File: src/rtl/io_mux_pkg.sv
// Shared types for the io_mux function-select sequencer and the benches that drive io_mux.
package io_mux_pkg;

  typedef enum logic {
    IDLE = 1'b0,
    DEAD = 1'b1
  } seq_state_e;

  // Select width for a given number of mux functions; never narrower than one bit.
  function automatic int fwidth(input int fcount);
    return (fcount > 1) ? $clog2(fcount) : 1;
  endfunction

endpackage

File: src/rtl/io_sync.sv
// Multi-flop synchronizer bringing an asynchronous pin level into the clk domain.
module io_sync #(
  parameter int STAGES = 2
) (
  input  logic clk,
  input  logic rst_n,
  input  logic d,
  output logic q
);

  logic [STAGES-1:0] sync_q;
  logic [STAGES-1:0] sync_d;

  always_comb begin
    sync_d = {sync_q[STAGES-2:0], d};
  end

  always_ff @(posedge clk or negedge rst_n) begin
    if (!rst_n) begin
      sync_q <= '0;
    end else begin
      sync_q <= sync_d;
    end
  end

  assign q = sync_q[STAGES-1];

endmodule

File: src/rtl/io_mux_sequencer.sv
// Sequences io_mux function changes so a driven pin is parked undriven for DEADTIME
// cycles before any new function takes over; also synchronizes the pin input.
module io_mux_sequencer
  import io_mux_pkg::*;
#(
  parameter  int RXCOUNT     = 1,
  parameter  int TXCOUNT     = 1,
  parameter  int DEADTIME    = 4,
  parameter  int SYNC_STAGES = 2,
  localparam int FCOUNT      = RXCOUNT + TXCOUNT,
  localparam int FWIDTH      = fwidth(FCOUNT)
) (
  input  logic              clk,
  input  logic              rst_n,
  input  logic              req_valid,
  output logic              req_ready,
  input  logic [FWIDTH-1:0] req_select,
  output logic [FWIDTH-1:0] mux_select,
  input  logic              pin_in_raw,
  output logic              pin_in_sync,
  output logic              busy,
  output logic              err_range
);

  localparam int CW = $clog2(DEADTIME + 1);

  // One extra bit so FCOUNT itself is representable when it is a power of two.
  localparam logic [FWIDTH:0] FCOUNT_X  = FCOUNT[FWIDTH:0];
  localparam logic [FWIDTH:0] RXCOUNT_X = RXCOUNT[FWIDTH:0];
  localparam logic [CW-1:0]   DEAD_LOAD = CW'(DEADTIME);
  localparam logic [CW-1:0]   CNT_LAST  = CW'(1);

  seq_state_e        state_q, state_d;
  logic [FWIDTH-1:0] mux_select_q, mux_select_d;
  logic [FWIDTH-1:0] target_q, target_d;
  logic [CW-1:0]     cnt_q, cnt_d;
  logic              err_range_q, err_range_d;
  logic              req_ready_q, req_ready_d;
  logic              busy_q, busy_d;

  always_comb begin
    state_d      = state_q;
    mux_select_d = mux_select_q;
    target_d     = target_q;
    cnt_d        = cnt_q;
    err_range_d  = 1'b0;

    case (state_q)
      IDLE: begin
        if (req_valid && req_ready_q) begin
          if ({1'b0, req_select} >= FCOUNT_X) begin
            err_range_d = 1'b1;
          end else if (req_select != mux_select_q) begin
            if ({1'b0, mux_select_q} < RXCOUNT_X) begin
              mux_select_d = req_select;
            end else begin
              // Leaving an output function: park on input 0 so the pin goes undriven first.
              mux_select_d = '0;
              target_d     = req_select;
              cnt_d        = DEAD_LOAD;
              state_d      = DEAD;
            end
          end
        end
      end
      DEAD: begin
        if (cnt_q == CNT_LAST) begin
          mux_select_d = target_q;
          cnt_d        = '0;
          state_d      = IDLE;
        end else begin
          cnt_d = cnt_q - CNT_LAST;
        end
      end
      default: begin
        state_d = IDLE;
      end
    endcase

    req_ready_d = (state_d == IDLE);
    busy_d      = (state_d == DEAD);
  end

  always_ff @(posedge clk or negedge rst_n) begin
    if (!rst_n) begin
      state_q      <= IDLE;
      mux_select_q <= '0;
      target_q     <= '0;
      cnt_q        <= '0;
      err_range_q  <= 1'b0;
      req_ready_q  <= 1'b1;
      busy_q       <= 1'b0;
    end else begin
      state_q      <= state_d;
      mux_select_q <= mux_select_d;
      target_q     <= target_d;
      cnt_q        <= cnt_d;
      err_range_q  <= err_range_d;
      req_ready_q  <= req_ready_d;
      busy_q       <= busy_d;
    end
  end

  io_sync #(
    .STAGES(SYNC_STAGES)
  ) u_io_sync (
    .clk  (clk),
    .rst_n(rst_n),
    .d    (pin_in_raw),
    .q    (pin_in_sync)
  );

  assign mux_select = mux_select_q;
  assign req_ready  = req_ready_q;
  assign busy       = busy_q;
  assign err_range  = err_range_q;

endmodule

File: config.mk
export PLATFORM = ihp-sg13g2
export DESIGN_NAME = io_mux_sequencer
export DESIGN_NICKNAME = d
export VERILOG_FILES = /design/src/rtl/io_mux_pkg.sv /design/src/rtl/io_sync.sv /design/src/rtl/io_mux_sequencer.sv
export SDC_FILE = /design/constraint.sdc
export NUM_CORES = 1
export LEC_CHECK = 0
export BUFFER_PORTS_ARGS = -buffer_cell sg13g2_buf_2
export CORE_AREA = 18 18 81 84
export CTS_CLUSTER_SIZE = 4
export DETAILED_ROUTE_END_ITERATION = 12
export DIE_AREA = 0 0 99 102
export GPL_TIMING_DRIVEN = 0
export PLACE_DENSITY = 0.35
export SLEW_MARGIN = 40
export SYNTH_ARGS = -nofsm -noshare
export SYNTH_HDL_FRONTEND = slang
export SYNTH_SLANG_ARGS = --single-unit
File: constraint.sdc
create_clock -name clk -period 1.25 [get_ports clk]
set_clock_uncertainty 0.05 [all_clocks]
set_input_delay 0.0625 -clock clk [delete_from_list [all_inputs] [get_ports clk]]
set_output_delay 0.0625 -clock clk [all_outputs]
set_load 0.03 [all_outputs]
File: ihp-sg13g2_excerpts/config.mk
# From ihp-sg13g2/config.mk (excerpt)
# A value set with ?= is a default, which the design's own settings replace.
export DONT_USE_CELLS += \
sg13g2_lgcp_1 \
sg13g2_sighold \
sg13g2_slgcp_1 \
sg13g2_dfrbp_2
export CORE_MARGIN ?= 17.5
export PLACE_DENSITY ?= 0.65
export MIN_ROUTING_LAYER    ?= Metal2
export MAX_ROUTING_LAYER    ?= Metal5
File: ihp-sg13g2_excerpts/tech.lef
# From ihp-sg13g2/lef/sg13g2_tech.lef (excerpt)
LAYER Metal2
  TYPE ROUTING ;
  DIRECTION VERTICAL ;
  PITCH 0.48 ;
  WIDTH 0.20 ;
END Metal2
LAYER Metal3
  TYPE ROUTING ;
  DIRECTION HORIZONTAL ;
  PITCH 0.42 ;
  WIDTH 0.20 ;
END Metal3
LAYER Metal4
  TYPE ROUTING ;
  DIRECTION VERTICAL ;
  PITCH 0.48 ;
  WIDTH 0.20 ;
END Metal4
LAYER Metal5
  TYPE ROUTING ;
  DIRECTION HORIZONTAL ;
  PITCH 0.42 ;
  WIDTH 0.20 ;
END Metal5
# From ihp-sg13g2/lef/sg13g2_stdcell.lef (excerpt)
SITE CoreSite
  CLASS CORE ;
  SIZE 0.48 BY 3.78 ;
END CoreSite
File: ihp-sg13g2_excerpts/setRC.tcl
# From ihp-sg13g2/setRC.tcl (excerpt)
# kohm/um and pF/um, for estimates until the routed wires are extracted.
set_layer_rc -layer Metal2 -resistance 2.53519E-03 -capacitance 1.69121E-04
set_layer_rc -layer Metal3 -resistance 1.54329E-03 -capacitance 1.82832E-04
set_layer_rc -layer Metal4 -resistance 6.31424E-04 -capacitance 1.66454E-04
set_layer_rc -layer Metal5 -resistance 6.84051E-04 -capacitance 8.57431E-05
set_wire_rc -signal -resistance 2.07259E-03 -capacitance 1.73072E-04
set_wire_rc -clock -resistance 2.48603E-03 -capacitance 1.44812E-04
File: ihp-sg13g2_excerpts/cells.lib
/* Parts of the Liberty data used for synthesis and timing (excerpt, values as in the source).
   Cells: for some kinds of gate, the type with the most instances after synthesis of the first run.
   Some cells of the worst setup path after synthesis of the first run are included. Delay tables
   are given for some arcs of that path. Everything else is left out. */
/* ihp-sg13g2/lib/sg13g2_stdcell_typ_1p20V_25C.lib */
library (sg13g2_stdcell_typ_1p20V_25C) {
  delay_model : table_lookup;
  capacitive_load_unit (1,pf);
  leakage_power_unit : "1pW";
  time_unit : "1ns";
  voltage_unit : "1V";
  input_threshold_pct_fall : 50;
  input_threshold_pct_rise : 50;
  nom_temperature : 25;
  nom_voltage : 1.2;
  output_threshold_pct_fall : 50;
  output_threshold_pct_rise : 50;
  slew_lower_threshold_pct_fall : 20;
  slew_lower_threshold_pct_rise : 20;
  slew_upper_threshold_pct_fall : 80;
  slew_upper_threshold_pct_rise : 80;
  operating_conditions (sg13g2_stdcell_typ_1p20V_25C) {
    process : 1;
    temperature : 25;
    voltage : 1.2;
  }
  lu_table_template (TIMING_DELAY_7x7ds1) {
    variable_1 : input_net_transition;
    variable_2 : total_output_net_capacitance;
  }
  cell (sg13g2_dfrbpq_1) {
    area : 48.9888;
    cell_leakage_power : 510.516;
    pin (Q) {
      direction : "output";
      function : "IQ";
      timing () {
        related_pin : "CLK";
        timing_sense : non_unate;
        timing_type : rising_edge;
        cell_rise (TIMING_DELAY_7x7ds1) {
          index_1 ("0.0186, 0.0966, 0.174, 0.3294, 0.6408, 1.263, 2.5074");
          index_2 ("0.001, 0.0234, 0.039, 0.0648, 0.108, 0.18, 0.3");
          values ( \
            "0.156312, 0.221556, 0.264872, 0.336742, 0.456284, 0.655461, 0.98727", \
            "0.193883, 0.259702, 0.303134, 0.374646, 0.494267, 0.693571, 1.02603", \
            "0.219552, 0.28525, 0.328671, 0.400172, 0.519756, 0.718981, 1.05283", \
            "0.258003, 0.323679, 0.367198, 0.438686, 0.558207, 0.75734, 1.0894", \
            "0.313349, 0.378983, 0.422406, 0.494019, 0.613563, 0.812697, 1.14462", \
            "0.389671, 0.455303, 0.498808, 0.570266, 0.689911, 0.889149, 1.22102", \
            "0.492522, 0.55849, 0.601935, 0.673454, 0.793027, 0.992345, 1.32417" \
          );
        }
      }
    }
    pin (CLK) {
      direction : "input";
      capacitance : 0.00276968;
      rise_capacitance : 0.00296935;
      fall_capacitance : 0.00253673;
    }
    pin (D) {
      direction : "input";
      capacitance : 0.00141962;
      rise_capacitance : 0.00140953;
      fall_capacitance : 0.00142972;
    }
    pin (RESET_B) {
      direction : "input";
      capacitance : 0.00508666;
      rise_capacitance : 0.00509659;
      fall_capacitance : 0.00507838;
    }
    ff (IQ,IQN) {
      clear : "RESET_B'";
      clocked_on : "CLK";
      next_state : "D";
    }
  }
  cell (sg13g2_inv_1) {
    area : 5.4432;
    cell_leakage_power : 63.0032;
    pin (Y) {
      direction : "output";
      function : "!(A)";
    }
    pin (A) {
      direction : "input";
      capacitance : 0.00286745;
      rise_capacitance : 0.0029192;
      fall_capacitance : 0.00281571;
    }
  }
  cell (sg13g2_nand2_1) {
    area : 7.2576;
    cell_leakage_power : 81.2456;
    pin (Y) {
      direction : "output";
      function : "!(A*B)";
    }
    pin (A) {
      direction : "input";
      capacitance : 0.00288593;
      rise_capacitance : 0.00292764;
      fall_capacitance : 0.00284422;
    }
    pin (B) {
      direction : "input";
      capacitance : 0.00297812;
      rise_capacitance : 0.00309603;
      fall_capacitance : 0.0028602;
    }
  }
  cell (sg13g2_nor2b_1) {
    area : 9.072;
    pin (Y) {
      direction : "output";
      function : "!(A+!B_N)";
      timing () {
        related_pin : "B_N";
        timing_sense : positive_unate;
        timing_type : combinational;
        cell_rise (TIMING_DELAY_7x7ds1) {
          index_1 ("0.0186, 0.0966, 0.174, 0.3294, 0.6408, 1.263, 2.5074");
          index_2 ("0.001, 0.0234, 0.039, 0.0648, 0.108, 0.18, 0.3");
          values ( \
            "0.0718906, 0.203199, 0.292994, 0.441362, 0.689935, 1.10338, 1.79305", \
            "0.105429, 0.236985, 0.327056, 0.475574, 0.724119, 1.13847, 1.82787", \
            "0.126989, 0.258726, 0.348764, 0.49739, 0.746092, 1.15988, 1.85035", \
            "0.15766, 0.290193, 0.380441, 0.529099, 0.777586, 1.19165, 1.88131", \
            "0.199678, 0.335331, 0.425212, 0.574097, 0.822785, 1.23694, 1.92687", \
            "0.257633, 0.399417, 0.489182, 0.638048, 0.887326, 1.3009, 1.99071", \
            "0.33249, 0.488753, 0.578974, 0.728364, 0.977157, 1.39116, 2.08124" \
          );
        }
      }
    }
    pin (A) {
      direction : "input";
      capacitance : 0.00292348;
      rise_capacitance : 0.00299738;
      fall_capacitance : 0.00284958;
    }
    pin (B_N) {
      direction : "input";
      capacitance : 0.00226593;
      rise_capacitance : 0.00229613;
      fall_capacitance : 0.00223574;
    }
  }
}
**Use of the excerpt's cells after synthesis of the first run**

Instances and area:

| cell | number | total area (um2) |
|---|---|---|
| dfrbpq_1 | 9 | 440.9 |
| nand2_1 | 4 | 29.0 |
| inv_1 | 4 | 21.8 |
| nor2b_1 | 1 | 9.1 |
| other types (16) | 21 | 221.4 |
| all cells | 39 | 722.1 |

**Worst setup path after synthesis of the first run, arc by arc**

No wires, ideal clock.

- Kind: register to register
- Clock arrival at the launching flip-flop: 0.0000 ns

Arcs:

| cell | arc | edges | input transition (ns) | load capacitance (pF) | arc delay (ns) |
|---|---|---|---|---|---|
| dfrbpq_1 | CLK -> Q | rise -> rise | 0.0000 | 0.0525 | 0.2934 |
| nor2b_1 | B_N -> Y | rise -> rise | 0.2196 | 0.0088 | 0.1818 |
| and3_1 | C -> X | rise -> rise | 0.0961 | 0.0030 | 0.1384 |
| a21oi_1 | B1 -> Y | rise -> fall | 0.0326 | 0.0014 | 0.0272 |

- Arrival: 0.6408 ns
- Required time: 1.0772 ns
- Slack: 0.4364 ns

==> summary.md, run 1 <==
| Metric | Value |
|---|---|
| Number of fill cells | 289 |
| Ports | 10 |
| Unique masters post-synth | 20 |
| Min cycle time layout | 0.802 ns |
| Area of the multi-input gates | 245 µm² |
| Peak Freq | 1.25 GHz |
| CTS tree | built |
| WL/cell | 22.1 µm |
| DR WL Metal4 | 10 µm |
| Area Overhead vs Synth | 17.8% |
| Leakage | 199 nW |
| Fraction of final layout cells sized beyond drive strength 1 | 24.5% |
| Tapcell count | 0 |
| Drt drc | 0 |
| Slowest CP cell | dfrbpq_1 |
| Clock Tree Buf Depth | 2 |
| Max-fanout violation count | 0 |
| Clock Pin Slew Worst Setup and Hold Paths | 0.05 ns |
| Detailed-placement wirelength estimate | 895 µm |
| Hold Path Class | in -> async |
| Status | finished clean |
| Setup crit end kind | register |
| RSZ-0062 raised after global routing | false |
| Max cap viols | 0 |
| Worst vdd ir | 3.63 mV |
| GR Util All Layers | 1.94% |
| Metal3 wire len | 626 µm |
| Most frequent cell after synthesis | dfrbpq_1 |
| Critical path type | reg -> reg |
| Worst-Skew Late Latency | 0.16 ns |
| Register area share after synthesis | 61.1% |
| Post-placement setup slack | 0.453 ns |
| Core Area | 4010 µm² |
| Synth Instances | 39 |
| Synth top cells by count | dfrbpq_1 (9), inv_1 (4), nand2_1 (4) |
| Worst EP required | 1.25 ns |
| Die height | 102 µm |
| Design Power | 0.000916 W |
| Die footprint | 10100 µm² |
| P per Cell Area | 1080 nW/µm² |
| Final period util | 64.1% |
| Most used DFF post-synth | dfrbpq_1 |
| FF/Latch Area | 441 µm² |
| Final worst slack | 0.448 ns |
| Cts bufs inserted | 3 |
| Layout net count | 59 |
| H-tree Lvls | 1 |
| Post-synthesis net count | 44 |
| Top cells by area, synth | dfrbpq_1 (61%), nand4_1 (4.5%), nand2_1 (4.0%), a21oi_1 (3.8%), inv_1 (3.0%) |
| Vias in the first global route | 342 |
| Startpoint type of the worst setup path | register |
| Yosys warnings | 1 |
| CTS Sinks | 9 |
| First drt pass iteration count | 3 |
| #FFs+latches synth | 9 |
| Worst rel slew slack | 91.1% |
| Critical-path cell list | nor2b_1 > and3_1 > a21oi_1 |
| CP arrival | 0.80 ns |
| Vias per cell | 5.87 |
| Max incr delay on CP | 0.27 ns |
| Vias | 311 |
| Synthesized area | 722 µm² |
| Post-route setup TNS | 0 ns |
| Initial core utilization | 18.0% |
| Worst-margin pin slew | 0.222 ns |
| Routability cong. | 0.492 |
| Diodes inserted | 0 |
| Wl on Metal2 | 533 µm |
| Synth top area share | 61.1% |
| Initial antenna violation count | 0 |
| Detail Route Antenna Nets | 0 |
| Port buffer count | 8 |
| Die Width | 99 µm |
| Final Max Tran Viols | 0 |
| Leading area contributor after synthesis | dfrbpq_1 |
| Final WL | 1170 µm |
| CTS Root Cell | buf_2 |
| # rows | 17 |
| First-pass GRT wire length | 1980 µm |
| Largest net degree at the start of global routing | 9 |
| Mean Syn Cell Area | 18.5 µm² |
| Final hold viol count | 0 |
| Crit Path Max Fanout | 8 |
| Gr ovfl total | 0 |
| Iteration-0 DRC Markers | 19 |
| Setup violators final | 0 |
==> critical path, delay by kind of cell, from the launching register on <==
kind	cells	cell delay (ns)
compound gates	1	0.03
flops	1	0.27
simple gates	2	0.33
==> flip-flops by register name (all words and copies together), names as in the netlist <==
register,cells
req_ready,1
cnt_q,3
busy,1
mux_select,1
target_q,1
u_io_sync.sync_q,2
==> per-stage QoR <==
stage / util [%] / hold WS, ns / instances / cell area (µm²)
after global placement: 19.8 / 0.104 / 47 / 795
final: 21.2 / 0.0180 / 53 / 851
after floorplan: - / 0.0447 / 39 / 722
after CTS: 21.2 / 0.0165 / 53 / 851
after detailed placement: 20.0 / 0.106 / 48 / 802
after global routing: 21.2 / 0.00880 / 53 / 851
==> cell families (layout without fill, tap and decap cells) <==
logic type             after synthesis  count (layout)  synth area share [%]
AO/OA/AOI/OAI                        6               6                  8.04
buffers and inverters                5              19                  4.02
flip-flops                           9               9                  61.1
other                                1               1                  1.01
AND/OR/NAND/NOR                     18              18                  25.9
==> metal layers <==
metal	vias up	track usage (%)	part of all wire [%]
Metal1	165	-	-
Metal2	140	4.33	46
Metal3	6	3.49	54
Metal4	0	0	0.86
Metal5	-	0	0
==> power by group <==
part	total, W	switching, W	internal [W]
clock network	0.000112	0.0000614	0.0000500
registers	0.000572	0.0000571	0.000515
logic	0.000232	0.000137	0.0000956
total	0.000916	0.000255	0.000660
==> layout make-up <==
cell class              instances  area share, %
inverters                       4           2.56
tie cells                       1          0.853
plain buffers                   1          0.853
clock inverters                 1          0.640
repair buffers                 10           11.3
flip-flops and latches          9           51.8
multi-input cells              24           28.8
clock buffers                   3           3.20
==> cell usage in the layout, fill, tap and decap left out, drive strengths merged, types with 2 or more instances in the layout <==
master / synthesis / routed
buf: 1 / 13
dfrbpq: 9 / 9
inv: 4 / 5
nand2: 4 / 4
nand4: 3 / 3
a21oi: 3 / 3
o21ai: 2 / 2
nand2b: 2 / 2
==> repair_timing <==
| item | CTS | global route |
|---|---|---|
| resized for setup | 0 | 0 |
| hold buffers | 1 | 0 |
| setup buffers | 0 | 0 |
| endpoints found under the hold margin | 1 | 0 |
==> final timing paths <==
path	from	to	slack, ns	depth (start not counted)
worst max-delay path	busy$_DFF_PN0_	cnt_q[2]$_DFFE_PN0P_	0.45	3
worst min-delay path	rst_n	target_q$_DFFE_PN0P_	0.02	1
worst max register to register	busy$_DFF_PN0_	cnt_q[2]$_DFFE_PN0P_	0.45	3
worst min register to register	u_io_sync.sync_q[0]$_DFF_PN0_	u_io_sync.sync_q[1]$_DFF_PN0_	0.15	0
max in group asynchronous	rst_n	u_io_sync.sync_q[1]$_DFF_PN0_	0.85	2
min in group clk	req_select	cnt_q[0]$_DFFE_PN0P_	0.11	3
Power figures use the tool's default switching activity.
==> run 2: changes to the inputs <==
==> constraint.sdc (replaced) <==
create_clock -name clk -period 0.8 [get_ports clk]
set_clock_uncertainty 0.05 [all_clocks]
set_input_delay 0.04 -clock clk [delete_from_list [all_inputs] [get_ports clk]]
set_output_delay 0.04 -clock clk [all_outputs]
set_load 0.03 [all_outputs]
==> run 2 against run 1 <==
- clock-buffer cell count did not move
- die area unchanged
- sequential power up 57%
- worst hold slack improved by 0.065 ns
- combinational power is 58% higher
- first-iteration DRC count rose by 68%
- utilization grew 0.50 points
- critical path depth is the same
- non-clock buffer count increased by 1
- global-route usage about the same
- design area grew 2.3%
- critical path type is now in -> async
==> summary.md, run 2 (synthesis gave the netlist of run 1 again) <==
| Metric | Value |
|---|---|
| Status | finished clean |
| Register share of total power | 62.4% (about the same) |
| Setup crit end kind | asynchronous set/reset pin |
| Comb power frac | 25.4% (about the same) |
| Max FFs per register | 3 (unchanged) |
| P per Cell Area | 1660 nW/µm² (+54%) |
| Largest regs | cnt_q x3, u_io_sync.sync_q x2 |
| Int Pwr | 0.00104 W (+58%) |
| Slowest CP cell | dlygate4sd3_1 |
| Initial antenna violation count | 0 (unchanged) |
| Final hold viol count | 0 (unchanged) |
| Hold Path Class | in -> reg |
| First drt pass iteration count | 4 (+1) |
| Routability cong. | 0.479 (-2.6%) |
| Vias per cell | 5.72 (-2.5%) |
| Max incr delay on CP | 0.34 ns (+0.07 ns) |
| Hold Path Depth | 3 |
| Layout net count | 60 (+1.7%) |
| Min cycle time layout | 0.759 ns |
| CTS Sinks | 9 (unchanged) |
| Gr ovfl total | 0 (unchanged) |
| Worst vdd ir | 4.40 mV (+21%) |
| Final Max Tran Viols | 0 (unchanged) |
| Startpoint type of the worst setup path | primary input |
| Tapcell count | 0 (unchanged) |
| Detailed-placement wirelength estimate | 915 µm (+2.3%) |
| WP buf/inv | 3 (+3) |
| H-tree Lvls | 1 (unchanged) |
| Delay-heaviest family, CP | buffers and inverters |
| Vias in the first global route | 357 (+4.4%) |
| Peak Freq | 1.32 GHz |
| Most common cell after layout, fill and taps aside | buf_2 |
| Post-route setup TNS | 0 ns (unchanged) |
| Worst EP required | 0.72 ns (-0.53 ns) |
| Largest Register | cnt_q |
| RSZ-0062 raised after global routing | false |
| Reg-to-Reg Start | busy$_DFF_PN0_ |
| Switching power | 0.000400 W (+57%) |
| Die height | 102 µm (unchanged) |
| Detail Route Antenna Nets | 0 (unchanged) |
| Critical path type | in -> async |
| Most frequent cells in the layout | buf_2 (11), dfrbpq_1 (7), inv_1 (5) |
| Iteration-0 DRC Markers | 32 (+13) |
| Clk network pwr share | 12.3% (about the same) |
| Fraction of final layout cells sized beyond drive strength 1 | 27.8% (+3.2 points) |
| # rows | 17 (unchanged) |
| Final period util | 94.8% |
| Clock Tree Buf Depth | 2 (unchanged) |
| Cts bufs inserted | 3 (unchanged) |
| Hold EP | mux_select$_DFFE_PN0P_ |
| Metal3 wire len | 648 µm (+3.5%) |
| Diodes inserted | 0 (unchanged) |
| Largest net degree at the start of global routing | 9 (unchanged) |
| Worst-Skew Late Latency | 0.16 ns (about the same) |
| Vias | 309 (-0.64%) |
| Setup violators final | 0 (unchanged) |
| Sw Ratio | 27.7% (-0.18 points) |
| Port buffer count | 8 (unchanged) |
| Initial core utilization | 18.0% (unchanged) |
| Clock Pin Slew Worst Setup and Hold Paths | 0.06 ns (about the same) |
| CTS tree | built |
| Worst rel slew slack | 90.4% (-0.70 points) |
| Crit Path Max Fanout | 8 (unchanged) |
| Area Overhead vs Synth | 20.6% |
| GR Util All Layers | 1.95% (+0.010 points) |
| Die footprint | 10100 µm² (unchanged) |
| Final WL | 1180 µm (+0.51%) |
| Reg2reg end | cnt_q[2]$_DFFE_PN0P_ |
| Wl on Metal2 | 511 µm (-4.1%) |
| Max cap viols | 0 (unchanged) |
| Leakage | 198 nW (-0.53%) |
| CTS Root Cell | buf_2 |
| Worst R2R Path Depth | 3 (unchanged) |
| CP arrival | 0.68 ns (-0.12 ns) |
| DR WL Metal4 | 15 µm (+50%) |
| Max-fanout violation count | 0 (unchanged) |
| Fin util | 21.7% (+0.50 points) |
| Core Area | 4010 µm² (unchanged) |
| Critical-path cell list | dlygate4sd3_1 > buf_2 > buf_1 |
| Ports | 10 (unchanged) |
| Register-to-register setup slack | 0.07 ns (-0.38 ns) |
| First-pass GRT wire length | 2000 µm (+1.1%) |
| WL/cell | 21.8 µm (-1.3%) |
| Stages on the worst setup path | 3 (unchanged) |
| HP Start | req_valid |
| Drt drc | 0 (unchanged) |
| Worst-margin pin slew | 0.239 ns (+0.0175 ns) |
| Die Width | 99 µm (unchanged) |
[run 2: final cells by class]
| type | count | area (µm²) |
|---|---|---|
| plain buffers | 1 | 7.26 |
| clock buffers | 3 | 27.2 |
| clock inverters | 1 | 5.44 |
| fillers | 290 | 3140 |
| inverters | 4 | 21.8 |
| multi-input cells | 24 | 245 |
| flip-flops and latches | 9 | 445 |
| tie cells | 1 | 7.26 |
| repair buffers | 11 | 112 |
[run 2: stage by stage]
| step | cells | setup slack (ns) | area [µm²] | power [W] | hold slack [ns] |
|---|---|---|---|---|---|
| 3_5_place_dp | 48 | 0.0716 | 804 | 0.00127 | 0.0810 |
| 2_1_floorplan | 39 | 0.00623 | 724 | 0.00114 | 0.0222 |
| 6_report | 54 | 0.0414 | 871 | 0.00144 | 0.0834 |
| 4_1_cts | 54 | 0.0277 | 869 | 0.00145 | 0.0830 |
| 5_1_grt | 54 | 0.00333 | 871 | 0.00153 | 0.0739 |
| 3_3_place_gp | 47 | 0.0478 | 797 | 0.00128 | 0.0813 |
[run 2: worst min-delay path, delay by kind of cell]
family,cells,cell delay (ns)
buffers and inverters,1,0.06
and+or+nand+nor,2,0.15
[run 2: metal layers]
metal   GRT usage [%]  part of all wire (%)
Metal5              0                     0
Metal4              0                   1.3
Metal3           3.75                    55
Metal2           4.04                    43
[run 2: how the worst max path moves through the flow]
stage / start / to / slack [ns]
2_1_floorplan: mux_select$_DFFE_PN0P_ / target_q$_DFFE_PN0P_ / 0.006
3_3_place_gp: cnt_q[1]$_DFFE_PN0P_ / mux_select$_DFFE_PN0P_ / 0.05
3_5_place_dp: mux_select$_DFFE_PN0P_ / target_q$_DFFE_PN0P_ / 0.07
4_1_cts: rst_n / busy$_DFF_PN0_ / 0.03
5_1_grt: rst_n / busy$_DFF_PN0_ / 0.003
6_report: rst_n / req_ready$_DFF_PN1_ / 0.04
[run 2: power by group through the flow]
stage	registers, W	logic, W	clock network (W)
global route	0.000917	0.000405	0.000208
detailed placement	0.000908	0.000359	0
global placement	0.000912	0.000366	0
floorplan	0.000925	0.000219	0
CTS	0.000898	0.000368	0.000184
finish	0.000900	0.000366	0.000177
[run 2: timing repair]
action	CTS	global route
resized for setup	0	1
setup buffers	0	0
hold endpoints to repair	2	0
setup endpoints to repair	0	4
hold buffers	2	0
==> run 3: changes to the inputs <==
--- a/config.mk
+++ b/config.mk
@@ -12,6 +12,7 @@
 export DIE_AREA = 0 0 99 102
 export GPL_TIMING_DRIVEN = 0
 export PLACE_DENSITY = 0.35
+export RECOVER_POWER = 50
 export SLEW_MARGIN = 40
 export SYNTH_ARGS = -nofsm -noshare
 export SYNTH_HDL_FRONTEND = slang
==> run 3 against run 2 <==
- total power fell by 0.91%
- global-route usage did not move
- register-to-register slack barely moved
- critical endpoint unchanged
- largest cell class unchanged
- highest routed layer is now Metal3
==> summary.md, run 3 (synthesis gave the netlist of run 1 again) <==
| Metric | Value |
|---|---|
| Status | finished clean |
| Layout net count | 60 (unchanged) |
| Post-route setup TNS | 0 ns (unchanged) |
| Hold Path Class | in -> reg |
| Worst-margin pin slew | 0.243 ns (+0.00337 ns) |
| Max FFs per register | 3 (unchanged) |
| First drt pass iteration count | 3 (-1) |
| Initial antenna violation count | 0 (unchanged) |
| Ports | 10 (unchanged) |
| Cts bufs inserted | 3 (unchanged) |
| Worst vdd ir | 4.40 mV (about the same) |
| CP arrival | 0.68 ns (about the same) |
| Startpoint type of the worst setup path | primary input |
| Drt drc | 0 (unchanged) |
| Gr ovfl total | 0 (unchanged) |
| Setup crit end kind | asynchronous set/reset pin |
| Area Overhead vs Synth | 19.6% |
| Core Area | 4010 µm² (unchanged) |
| DP Area | 804 µm² (unchanged) |
| Vias in the first global route | 357 (unchanged) |
| Clock Pin Slew Worst Setup and Hold Paths | 0.06 ns (about the same) |
| Port buffer count | 8 (unchanged) |
| CTS tree | built |
| Fraction of final layout cells sized beyond drive strength 1 | 20.4% (-7.4 points) |
| Worst rel slew slack | 90.3% (-0.13 points) |
| RSZ-0062 raised after global routing | false |
| H-tree Lvls | 1 (unchanged) |
| Diodes inserted | 0 (unchanged) |
| Final hold viol count | 0 (unchanged) |
| Finished Cell Area | 864 µm² (-0.83%) |
| Final period util | 95.0% (+0.19 points) |
| Max-fanout violation count | 0 (unchanged) |
| WL/cell | 21.8 µm (+0.26%) |
| Min cycle time layout | 0.760 ns (+0.00156 ns) |
| Largest regs | cnt_q x3, u_io_sync.sync_q x2 |
| # rows | 17 (unchanged) |
| Tapcell count | 0 (unchanged) |
| Detailed-placement wirelength estimate | 915 µm (unchanged) |
| Crit Path Max Fanout | 8 (unchanged) |
| Routability cong. | 0.479 (unchanged) |
| Largest Register | cnt_q |
| Die Width | 99 µm (unchanged) |
| Die footprint | 10100 µm² (unchanged) |
| Vias | 307 (-0.65%) |
| First-pass GRT wire length | 2000 µm (unchanged) |
| Initial core utilization | 18.0% (unchanged) |
| Vias per cell | 5.69 (-0.65%) |
| Leakage | 199 nW (+0.25%) |
| Worst EP required | 0.72 ns (about the same) |
| GR Util All Layers | 1.95% (unchanged) |
| CTS Sinks | 9 (unchanged) |
| Final Max Tran Viols | 0 (unchanged) |
| CTS Root Cell | buf_2 |
| Most frequent cells in the layout | buf_2 (7), dfrbpq_1 (7), buf_1 (6) |
| Detail Route Antenna Nets | 0 (unchanged) |
| Peak Freq | 1.32 GHz (-0.20%) |
| Worst-Skew Late Latency | 0.16 ns (about the same) |
| P per Cell Area | 1660 nW/µm² (about the same) |
| Critical path type | in -> async |
| Die height | 102 µm (unchanged) |
| Largest net degree at the start of global routing | 9 (unchanged) |
| Iteration-0 DRC Markers | 35 (+9.4%) |
| Clock Tree Buf Depth | 2 (unchanged) |
| Max cap viols | 0 (unchanged) |
| Final WL | 1180 µm (+0.26%) |
| Setup violators final | 0 (unchanged) |
==> run 3: cell types whose count changed in the layout (fill, tap and decap cells not counted) <==
cell	before	now
buf_1	2	6
buf_2	11	7
==> run 3: layout make-up <==
| cell class | count | area (µm²) |
|---|---|---|
| Fill cell | 288 | 3150 |
| Sequential cell | 9 | 445 |
| Multi-Input combinational cell | 24 | 245 |
| Timing Repair Buffer | 11 | 105 |
| Clock buffer | 3 | 27.2 |
| Inverter | 4 | 21.8 |
| Buffer | 1 | 7.26 |
| Tie cell | 1 | 7.26 |
| Clock inverter | 1 | 5.44 |
==> run 3: worst max-delay path: stages <==
cell and delay, ns:
dlygate4sd3_1 0.34, buf_2 0.08, buf_1 0.22
==> run 3: path summary, 6_finish.rpt <==
kind                                                    start                            end  slack, ns  cells after the start
min in group asynchronous                               rst_n  u_io_sync.sync_q[1]$_DFF_PN0_       0.36                      2
worst min-delay path                                req_valid         mux_select$_DFFE_PN0P_       0.08                      3
worst max-delay path                                    rst_n            req_ready$_DFF_PN1_       0.04                      3
worst min register to register  u_io_sync.sync_q[0]$_DFF_PN0_  u_io_sync.sync_q[1]$_DFF_PN0_       0.15                      0
worst max register to register                 busy$_DFF_PN0_           cnt_q[2]$_DFFE_PN0P_       0.07                      3
max in group clk                               busy$_DFF_PN0_           cnt_q[2]$_DFFE_PN0P_       0.07                      3
==> run 3: power breakdown <==
part,switching [W],internal (W)
Clock,0.000100,0.0000783
Sequential,0.0000877,0.000812
Combinational,0.000212,0.000139
==> run 3: per-layer routing <==
layer	up-vias	wire (µm)	GRT usage, %
Metal4	0	0	0
Metal3	0	655	3.75
Metal5	-	0	0
Metal1	169	-	-
Metal2	138	522	4.04
==> run 3: through the flow <==
stage               power (W)  instances  setup slack (ns)  utilization (%)  hold slack [ns]
floorplan             0.00114         39           0.00623                -           0.0222
global placement      0.00128         47            0.0478             19.9           0.0813
detailed placement    0.00127         48            0.0716             20.0           0.0810
CTS                   0.00145         54            0.0277             21.7           0.0830
global route          0.00152         54           0.00333             21.5           0.0739
finish                0.00143         54            0.0398             21.5           0.0810
==> run 3: what timing repair did <==
item | 4_1_cts | 5_1_grt
endpoints found under the setup margin | 0 | 4
hold buffers | 2 | 0
resized for setup | 0 | 1
setup buffers | 0 | 0
hold endpoints to repair | 2 | 0
